[config.mk]
export PLATFORM = asap7
export DESIGN_NAME = neuron_sequencer
export DESIGN_NICKNAME = d
export VERILOG_FILES = /design/src/rtl/neuron_sequencer.sv
export SDC_FILE = /design/constraint.sdc
export NUM_CORES = 1
export LEC_CHECK = 0
export BUFFER_PORTS_ARGS = -buffer_cell BUFx2_ASAP7_75t_R
export CORE_AREA = 1.2 1.2 8.5 8.7
export CORNER = BC
export DETAILED_ROUTE_END_ITERATION = 8
export DIE_AREA = 0 0 9.7 9.9
export PLACE_DENSITY = 0.78
export SLEW_MARGIN = 5
export SYNTH_ARGS = -nofsm -noshare
export SYNTH_HDL_FRONTEND = slang
export SYNTH_SLANG_ARGS = --single-unit
[constraint.sdc]
# times in ps, capacitances in fF
create_clock -name clk_i -period 200 [get_ports clk_i]
set_input_delay 60 -clock clk_i [delete_from_list [all_inputs] [get_ports clk_i]]
set_output_delay 60 -clock clk_i [all_outputs]
set_load 1 [all_outputs]
[src/rtl/neuron_sequencer.sv]
// Sequencer feeding one neuron accumulator: walks the weights, then the bias, and hands the result downstream.
// Optional NEURON_RELU_EN clamps negative results to zero when the result is captured.
module neuron_sequencer #(
    parameter int WORD_SIZE  = 16,
    parameter int INPUT_SIZE = 8,
    parameter int LU_LATENCY = 1,
    parameter int ADDR_W     = $clog2(INPUT_SIZE + 1)
) (
    input  logic                        clk_i,
    input  logic                        reset_i,
    input  logic signed [WORD_SIZE-1:0] data_i,
    input  logic                        valid_i,
    output logic                        ready_o,
    output logic        [ADDR_W-1:0]    mem_addr_o,
    input  logic signed [WORD_SIZE-1:0] mem_data_i,
    output logic signed [WORD_SIZE-1:0] lu_mem_o,
    output logic signed [WORD_SIZE-1:0] lu_data_o,
    output logic                        lu_add_bias_o,
    output logic                        lu_sum_en_o,
    output logic                        lu_reset_o,
    input  logic signed [WORD_SIZE-1:0] lu_result_i,
    output logic signed [WORD_SIZE-1:0] data_o,
    output logic                        valid_o,
    input  logic                        ready_i
);

    localparam int WAIT_W = (LU_LATENCY > 1) ? $clog2(LU_LATENCY) : 1;
    localparam logic [ADDR_W-1:0] LAST_ADDR = ADDR_W'(INPUT_SIZE - 1);
    localparam logic [ADDR_W-1:0] BIAS_ADDR = ADDR_W'(INPUT_SIZE);
    localparam logic [WAIT_W-1:0] LAST_WAIT = WAIT_W'(LU_LATENCY - 1);

    typedef enum logic [2:0] {
        CLEAR,
        ACCUM,
        BIAS,
        WAIT,
        DONE
    } state_t;

    state_t                      state;
    state_t                      state_next;
    logic [ADDR_W-1:0]           count;
    logic [ADDR_W-1:0]           count_next;
    logic [WAIT_W-1:0]           wait_cnt;
    logic [WAIT_W-1:0]           wait_cnt_next;
    logic signed [WORD_SIZE-1:0] result_p0;
    logic signed [WORD_SIZE-1:0] result_p0_next;
    logic                        vld_p0;
    logic                        vld_p0_next;

    function automatic logic signed [WORD_SIZE-1:0] activate(input logic signed [WORD_SIZE-1:0] x);
`ifdef NEURON_RELU_EN
        return x[WORD_SIZE-1] ? '0 : x;
`else
        return x;
`endif
    endfunction

    // The accumulator sees the weight and data words untouched; only sum_en decides whether it adds.
    assign lu_mem_o  = mem_data_i;
    assign lu_data_o = data_i;
    assign data_o    = result_p0;
    assign valid_o   = vld_p0;

    always_ff @(posedge clk_i or posedge reset_i) begin
        if (reset_i) begin
            state     <= CLEAR;
            count     <= '0;
            wait_cnt  <= '0;
            result_p0 <= '0;
            vld_p0    <= 1'b0;
        end else begin
            state     <= state_next;
            count     <= count_next;
            wait_cnt  <= wait_cnt_next;
            result_p0 <= result_p0_next;
            vld_p0    <= vld_p0_next;
        end
    end

    always_comb begin
        state_next     = state;
        count_next     = count;
        wait_cnt_next  = wait_cnt;
        result_p0_next = result_p0;
        vld_p0_next    = vld_p0;
        ready_o        = 1'b0;
        mem_addr_o     = '0;
        lu_sum_en_o    = 1'b0;
        lu_add_bias_o  = 1'b0;
        lu_reset_o     = 1'b0;

        case (state)
            CLEAR: begin
                lu_reset_o = 1'b1;
                count_next = '0;
                state_next = ACCUM;
            end
            ACCUM: begin
                ready_o     = 1'b1;
                mem_addr_o  = count;
                lu_sum_en_o = valid_i;
                if (valid_i) begin
                    if (count == LAST_ADDR) begin
                        count_next = '0;
                        state_next = BIAS;
                    end else begin
                        count_next = count + ADDR_W'(1);
                    end
                end
            end
            BIAS: begin
                mem_addr_o    = BIAS_ADDR;
                lu_sum_en_o   = 1'b1;
                lu_add_bias_o = 1'b1;
                wait_cnt_next = '0;
                state_next    = WAIT;
            end
            // Capture stage: the accumulator output is only trusted LU_LATENCY cycles after the bias add.
            WAIT: begin
                wait_cnt_next = wait_cnt + WAIT_W'(1);
                if (wait_cnt == LAST_WAIT) begin
                    result_p0_next = activate(lu_result_i);
                    vld_p0_next    = 1'b1;
                    state_next     = DONE;
                end
            end
            DONE: begin
                if (ready_i) begin
                    vld_p0_next = 1'b0;
                    state_next  = CLEAR;
                end
            end
            default: begin
                state_next = CLEAR;
            end
        endcase
    end

endmodule

==> results of run 1 <==
[cell families (layout without fill, tap and decap cells)]
group | Yosys count | after routing | synth area share
other | 1 | 25 | 0.001983
buffers and inverters | 71 | 91 | 0.2208
AND/OR/NAND/NOR | 37 | 37 | 0.1811
flip-flops | 25 | 25 | 0.4296
AO/OA/AOI/OAI | 31 | 31 | 0.1666
[how the worst max path moves through the flow]
stage,start,end,slack (ps)
after CTS,state[1],mem_addr_o[3],-25
after global routing,state[1],mem_addr_o[3],-32
after floorplan,state[1],lu_sum_en_o,18
final,state[1],mem_addr_o[3],-26
after global placement,state[1],mem_addr_o[3],17
after detailed placement,state[1],mem_addr_o[3],15
[repair_timing]
| item | in CTS | in global routing |
|---|---|---|
| endpoints found under the hold margin | 0 | 0 |
| setup buffers | 4 | 2 |
| gates cloned | 0 | 0 |
| gates resized for setup | 10 | 5 |
| endpoints found under the setup margin | 8 | 8 |
[stage by stage]
| step | worst slack (ps) | instance area [µm²] | hold slack [ps] |
|---|---|---|---|
| after floorplan | 18.05 | 23.11 | 39.96 |
| after global placement | 17.06 | 25.09 | 42.80 |
| after detailed placement | 15.09 | 25.09 | 43.72 |
| after CTS | -24.63 | 26.08 | 40.26 |
| after global routing | -31.97 | 26.51 | 39.91 |
| final | -25.93 | 26.51 | 39.72 |
[layer usage]
layer | global-route usage | up-vias | wire length (µm) | part of all wire
M7 | 0 | - | 0 | 0
M6 | 0.005859 | 0 | 2 | 0.0045
M5 | 0.03053 | 18 | 34 | 0.076
M4 | 0.02344 | 73 | 50 | 0.11
M3 | 0.1041 | 109 | 198 | 0.44
M2 | 0.1159 | 834 | 159 | 0.36
M1 | - | 591 | - | -
[worst max-delay path, delay by kind of cell (launching register included)]
family                 cells  cell delay (ps)
AO/OA/AOI/OAI              1               17
buffers and inverters      3               39
flip-flops                 1               56
AND/OR/NAND/NOR            1               17
[sequential cells by signal (all words and copies together) (netlist names)]
signal / count
data_o: 16
count: 4
state: 3
valid_o: 1
wait_cnt: 1
[synth_stat cells, types with 2 or more instances]
cell type / instances
AND2x2: 2
AND3x1: 3
AND4x1: 3
AO21x1: 3
BUFx2: 36
BUFx3: 3
BUFx6f: 3
DFFASRHQNx1: 25
INVx1: 25
INVx2: 2
NOR2x1: 2
OA211x2: 2
OA21x2: 17
OA31x2: 2
OAI21x1: 2
OR2x2: 2
OR3x1: 3
OR5x1: 17
[power groups by stage]
stage | clock network (W) | logic (W) | registers, W
after floorplan | 0 | 0.000451 | 0.000371
after global placement | 0 | 0.000560 | 0.000375
after detailed placement | 0 | 0.000561 | 0.000377
after CTS | 0.0000856 | 0.000609 | 0.000369
after global routing | 0.0000904 | 0.000673 | 0.000375
final | 0.0000819 | 0.000641 | 0.000370
[area by class of cell]
type                       count  share of cell area
timing repair buffer          59              0.1837
multi-input combinational     68              0.2981
sequential                    25              0.3575
inverter                      28             0.04895
tie                           25             0.04125
tap                           54             0.05941
clock buffer                   4             0.01100
==> summary.md, run 1 <==
| Metric | Value |
|---|---|
| Status | `finished with violations` |
| Failing checks | `negative setup slack` |
| Final number of setup-violating endpoints | `8` |
| Clock power share | `0.075` |
| Register share of total power | `0.339` |
| Detailed Route WL | `446 µm` |
| Largest stage delay on the critical path | `56 ps` |
| CP required | `140 ps` |
| Std cell rows | `27` |
| Final worst setup slack | `-25.93 ps` |
| Die extent in x | `9.700 µm` |
| Filler cell count | `about 280` |
| Synthesized netlist cell count | `165` |
| CTS Buffer Depth | `2` |
| Synthesized area per cell | `~0.13 µm²` |
| Final Hold Vio Count | `0` |
| Worst-Margin Slew | `around 80 ps` |
| Setup Total Neg Slack | `-178.4 ps` |
| Synth unique cells | `31` |
| Synth Cell Area | `22.06 µm²` |
| #FFs+latches synth | `25` |
| Synth top area share | `0.4296` |
| Final net count | `262` |
| Tmin final | `225.9 ps` |
| Post-route insts no fill | `263` |
| Overall Global Routing Usage | `0.05630` |
| DR pass1 iterations | `2` |
| Htree depth | `1` |
| Finished Core Util | `0.5025` |
| Period utilization | `1.130` |
| Share of cells above drive strength 1 | `0.4545` |
| Root Driver | `BUFx2` |
| Max VDD drop | `6318 µV` |
| Worst reg2reg startpoint | `state[0]` |
| Pleak | `~13 nW` |
| Routed Antenna Nets | `0` |
| Largest net degree at the start of global routing | `26` |
| Placed cell count | `253` |
| Power density cells | `approximately 41000 nW/µm²` |
| First-pass GRT wire length | `706 µm` |
| Worst-case reg-to-reg path depth | `5` |
| Clock sink count | `25` |
| Antenna diodes | `0` |
| Async S/R FF share, synth | `1.000` |
| Detail Placement HPWL | `~320 µm` |
| Fmax | `4426 MHz` |
| R2r endpoint | `data_o[5]` |
| Post-route DRC | `0` |
| Worst path most repeated cell | `BUFx3` |
| Slew Viols, Final | `0` |
| Register area share after synthesis | `0.4296` |
| First DRT Iteration DRCs | `33` |
| Slew margin rel. | `0.7544` |
| Critical path start-end classification | `reg -> out` |
| Crit-path slowest cell | `DFFASRHQNx1` |
| Cells along the critical path | `BUFx3 -> INVx2 -> AND3x4 -> AO21x1 -> BUFx3` |
| Register area | `9.477 µm²` |
| Comb power frac | `0.587` |
| Warnings from Yosys | `1` |
| Top FF cell, synth | `DFFASRHQNx1` |
| CTS clk-pin slew, worst paths | `~29 ps` |
| CP Data Arrival Time | `166 ps` |
| Routed via count | `1625` |
| Reg-to-reg slack, setup | `19 ps` |
| Die area | `96.03 µm²` |
| Yosys top cell by area | `DFFASRHQNx1` |
| P_sw | `around 0.00040 W` |
| Power Internal | `0.0006899 W` |
| Total power | `0.001093 W` |
| Routability Congestion | `slightly above 0.5` |
| Wire per inst | `between 1.5 and 2 µm` |
| Clock Skew | `2.773 ps` |
| Port Buf Inserts | `44` |
| Vias in the first global route | `1510` |
| RSZ-0062 raised after global routing | `true` |
| I/O pin total | `around 110` |
| Synthesis-to-finish area growth | `20.16%` |
| Endpoint class of the critical path | `output port` |
| Total CTS buffers | `3` |
| Vias/cell | `6.179` |
| Hold-fix buffers, CTS | `0` |
| CTS tree | `done` |
| Clock latency on the worst-skew pair | `36 ps` |
| Type of origin of the critical path | `flip-flop` |
| Multi-input gate area | `7.902 µm²` |
| Sw Ratio | `0.3689` |
| Core area | `52.75 µm²` |
| Hold Crit Class | `in -> async` |
| Most common cell after layout, fill and taps aside | `BUFx2` |
| Die Y | `between 9 and 10 µm` |
| Worst-path maximum fanout | `3` |
| Most frequent cells in the layout | `BUFx2, INVx1, DFFASRHQNx1, TIEHIx1, BUFx3` |
| Total congestion overflow | `0` |
| Starting Density | `0.4182` |
| Max-cap violations | `0` |
| Synth area leaders | `DFFASRHQNx1, BUFx2, OR5x1, OA21x2, INVx1` |
No activity file was read; power rests on OpenSTA's default activity.
==> run 2, diff against run 1 <==
--- a/config.mk
+++ b/config.mk
@@ -5,12 +5,13 @@
 export SDC_FILE = /design/constraint.sdc
 export NUM_CORES = 1
 export LEC_CHECK = 0
+export ABC_AREA = 1
 export BUFFER_PORTS_ARGS = -buffer_cell BUFx2_ASAP7_75t_R
 export CORE_AREA = 1.2 1.2 8.5 8.7
 export CORNER = BC
 export DETAILED_ROUTE_END_ITERATION = 8
 export DIE_AREA = 0 0 9.7 9.9
-export PLACE_DENSITY = 0.78
+export PLACE_DENSITY = 0.77
 export SLEW_MARGIN = 5
 export SYNTH_ARGS = -nofsm -noshare
 export SYNTH_HDL_FRONTEND = slang
==> run 2 against run 1 <==
The run still ends with negative setup slack unresolved. Sequential share of layout area up 0.72 points. Die area is the same. Register-to-register slack got worse by 9 ps. Critical path type unchanged. Flip-flop and latch count is the same. Area after synthesis shrank 0.73%. Highest routed layer unchanged.
==> summary.md, run 2 <==
| Metric | Value |
|---|---|
| Synthesis-to-finish area growth | `18.64%` |
| RSZ-0062 raised after global routing | `true` |
| Yosys top cell by area | `DFFASRHQNx1` |
| Clock sink count | `25` |
| Worst-Margin Slew | `slightly above 60 ps` |
| Period utilization | `1.126` |
| Max-cap violations | `0` |
| Top FF cell, synth | `DFFASRHQNx1` |
| Placed cell count | `262` |
| Power density cells | `between 40000 and 50000 nW/µm²` |
| M4 WL post-DR | `41 µm` |
| Std cell rows | `27` |
| Root Driver | `BUFx2` |
| Starting Density | `0.4151` |
| Register area share after synthesis | `0.4328` |
| Synth top cells by count | `BUFx2, INVx1, NOR2x1` |
| Tmin final | `225.2 ps` |
| Core area | `52.75 µm²` |
| Routed Antenna Nets | `0` |
| Placed Area | `24.96 µm²` |
| I/O pin total | `109` |
| Vias in the first global route | `1329` |
| Post-route DRC | `0` |
| Synthesized netlist cell count | `172` |
| Synth area leaders | `DFFASRHQNx1, BUFx2, NOR2x1, AO21x2, INVx1` |
| Final net count | `270` |
| Routed via count | `1402` |
| CTS clk-pin slew, worst paths | `33 ps` |
| #FFs+latches synth | `25` |
| Type of origin of the critical path | `flip-flop` |
| Warnings from Yosys | `1` |
| Port Buf Inserts | `44` |
| Detailed Route WL | `375 µm` |
| CTS tree | `done` |
| Vias/cell | `just over 5` |
| Wire per inst | `1.384 µm` |
| CP required | `around 140 ps` |
| Status | `finished with violations` |
| Total CTS buffers | `3` |
| Final Hold Vio Count | `0` |
| Endpoint class of the critical path | `output port` |
| DR top layer | `M6` |
| Cell with the most instances after synthesis | `BUFx2` |
| Critical path start-end classification | `reg -> out` |
| Final number of setup-violating endpoints | `8` |
| Largest net degree at the start of global routing | `33` |
| Synth Cell Area | `21.90 µm²` |
| Failing checks | `negative setup slack` |
| First DRT Iteration DRCs | `28` |
| Synth top area share | `0.4328` |
| Slew Viols, Final | `0` |
| Largest stage delay on the critical path | `56 ps` |
| Die Y | `a little under 10 µm` |
| Routability Congestion | `between 0.5 and 0.6` |
| Max VDD drop | `6762 µV` |
| Total congestion overflow | `0` |
| Cells along the critical path | `AND2x2 -> NAND2x2 -> INVx2 -> AO21x1 -> BUFx3` |
| Synthesized area per cell | `0.1273 µm²` |
| Most common cell after layout, fill and taps aside | `BUFx2` |
| Slew margin rel. | `0.8084` |
| Final worst setup slack | `-25.19 ps` |
| Htree depth | `1` |
| Pre-CTS WS | `approximately 13 ps` |
| Overall Global Routing Usage | `0.04789` |
| CTS Buffer Depth | `2` |
| Clock Skew | `between 3 and 4 ps` |
| Async S/R FF share, synth | `1.000` |
| Detail Placement HPWL | `~290 µm` |
| First-pass GRT wire length | `607 µm` |
| Fmax | `roughly 4400 MHz` |
| CP Data Arrival Time | `165 ps` |
| Post-route insts no fill | `about 270` |
| DR pass1 iterations | `3` |
| Die area | `96.03 µm²` |
| Setup Total Neg Slack | `-143.5 ps` |
| Die extent in x | `9.700 µm` |
| DR WL M3 | `approximately 160 µm` |
| Antenna diodes | `0` |
| Critical path buffer and inverter count | `2` |
| Crit-path slowest cell | `DFFASRHQNx1` |
| Most frequent cells in the layout | `BUFx2, INVx1, NOR2x1` |
| Hold Crit Class | `in -> reg` |
| Worst path top cell family by delay | `flip-flops` |
| Share of cells above drive strength 1 | `0.3733` |
| Worst-path maximum fanout | `4` |
| Max reg flops | `16` |
| M2 wire length | `142 µm` |
| Clock latency on the worst-skew pair | `36 ps` |
| Final instance area | `25.98 µm²` |
| Hold-fix buffers, CTS | `0` |
| Pleak | `11.78 nW` |
| Synth unique cells | `22` |
| Total power | `0.001118 W` |
-- run 2: worst register-to-register path: stages, from the launching register on --
cell	delay, ps
DFFASRHQNx1	57
BUFx3	21
BUFx3	14
NOR2x2	10
AND3x1	23
BUFx6f	25
AO21x2	30
-- run 2: repair_timing --
action                     in CTS  in global routing
gates resized for setup         2                  4
pin swaps                       2                  1
setup endpoints to repair       8                  8
setup buffers                   4                  1
-- run 2: path summary, 6_finish.rpt --
path | startpoint | to | slack, ps | depth (start not counted)
worst min register to register | valid_o | valid_o | 38 | 1
worst min-delay path | ready_i | valid_o | 25 | 2
min in group asynchronous | reset_i | data_o[12] | 39 | 3
max in group asynchronous | reset_i | count[2] | 142 | 3
worst max-delay path | state[2] | lu_sum_en_o | -25 | 5
worst max register to register | state[1] | data_o[2] | 9 | 6
-- run 2: routing by layer --
layer	up-vias	GRT usage
M7	-	0
M1	547	-
M4	78	0.02385
M6	0	0.004557
M3	75	0.08568
M5	14	0.02181
M2	688	0.1022
-- run 2: cells by family after synthesis --
family	synth area share
other cells	0.001997
simple gates	0.1891
flops	0.4328
compound gates	0.1585
buf+inv	0.2177
-- run 2: cell type report --
type / instances / area [µm²]
fillers: 284 / 26.77
flip-flops and latches: 25 / 9.477
multi-input cells: 77 / 7.669
repair buffers: 55 / 4.287
well taps: 54 / 1.575
inverters: 31 / 1.429
tie cells: 25 / 1.094
clock buffers: 4 / 0.4520
-- run 2: power breakdown --
group	total, W	switching [W]	internal [W]
sequential	0.000374	0.0000775	0.000296
clock	0.000112	0.0000571	0.0000545
combinational	0.000633	0.000308	0.000325
total	0.00112	0.000442	0.000676
-- run 2: through the flow --
step	hold WS [ps]	util
3_3_place_gp	38.71	0.4732
4_1_cts	24.31	0.4889
2_1_floorplan	37.17	-
6_report	24.53	0.4925
5_1_grt	23.35	0.4925
3_5_place_dp	39.44	0.4732
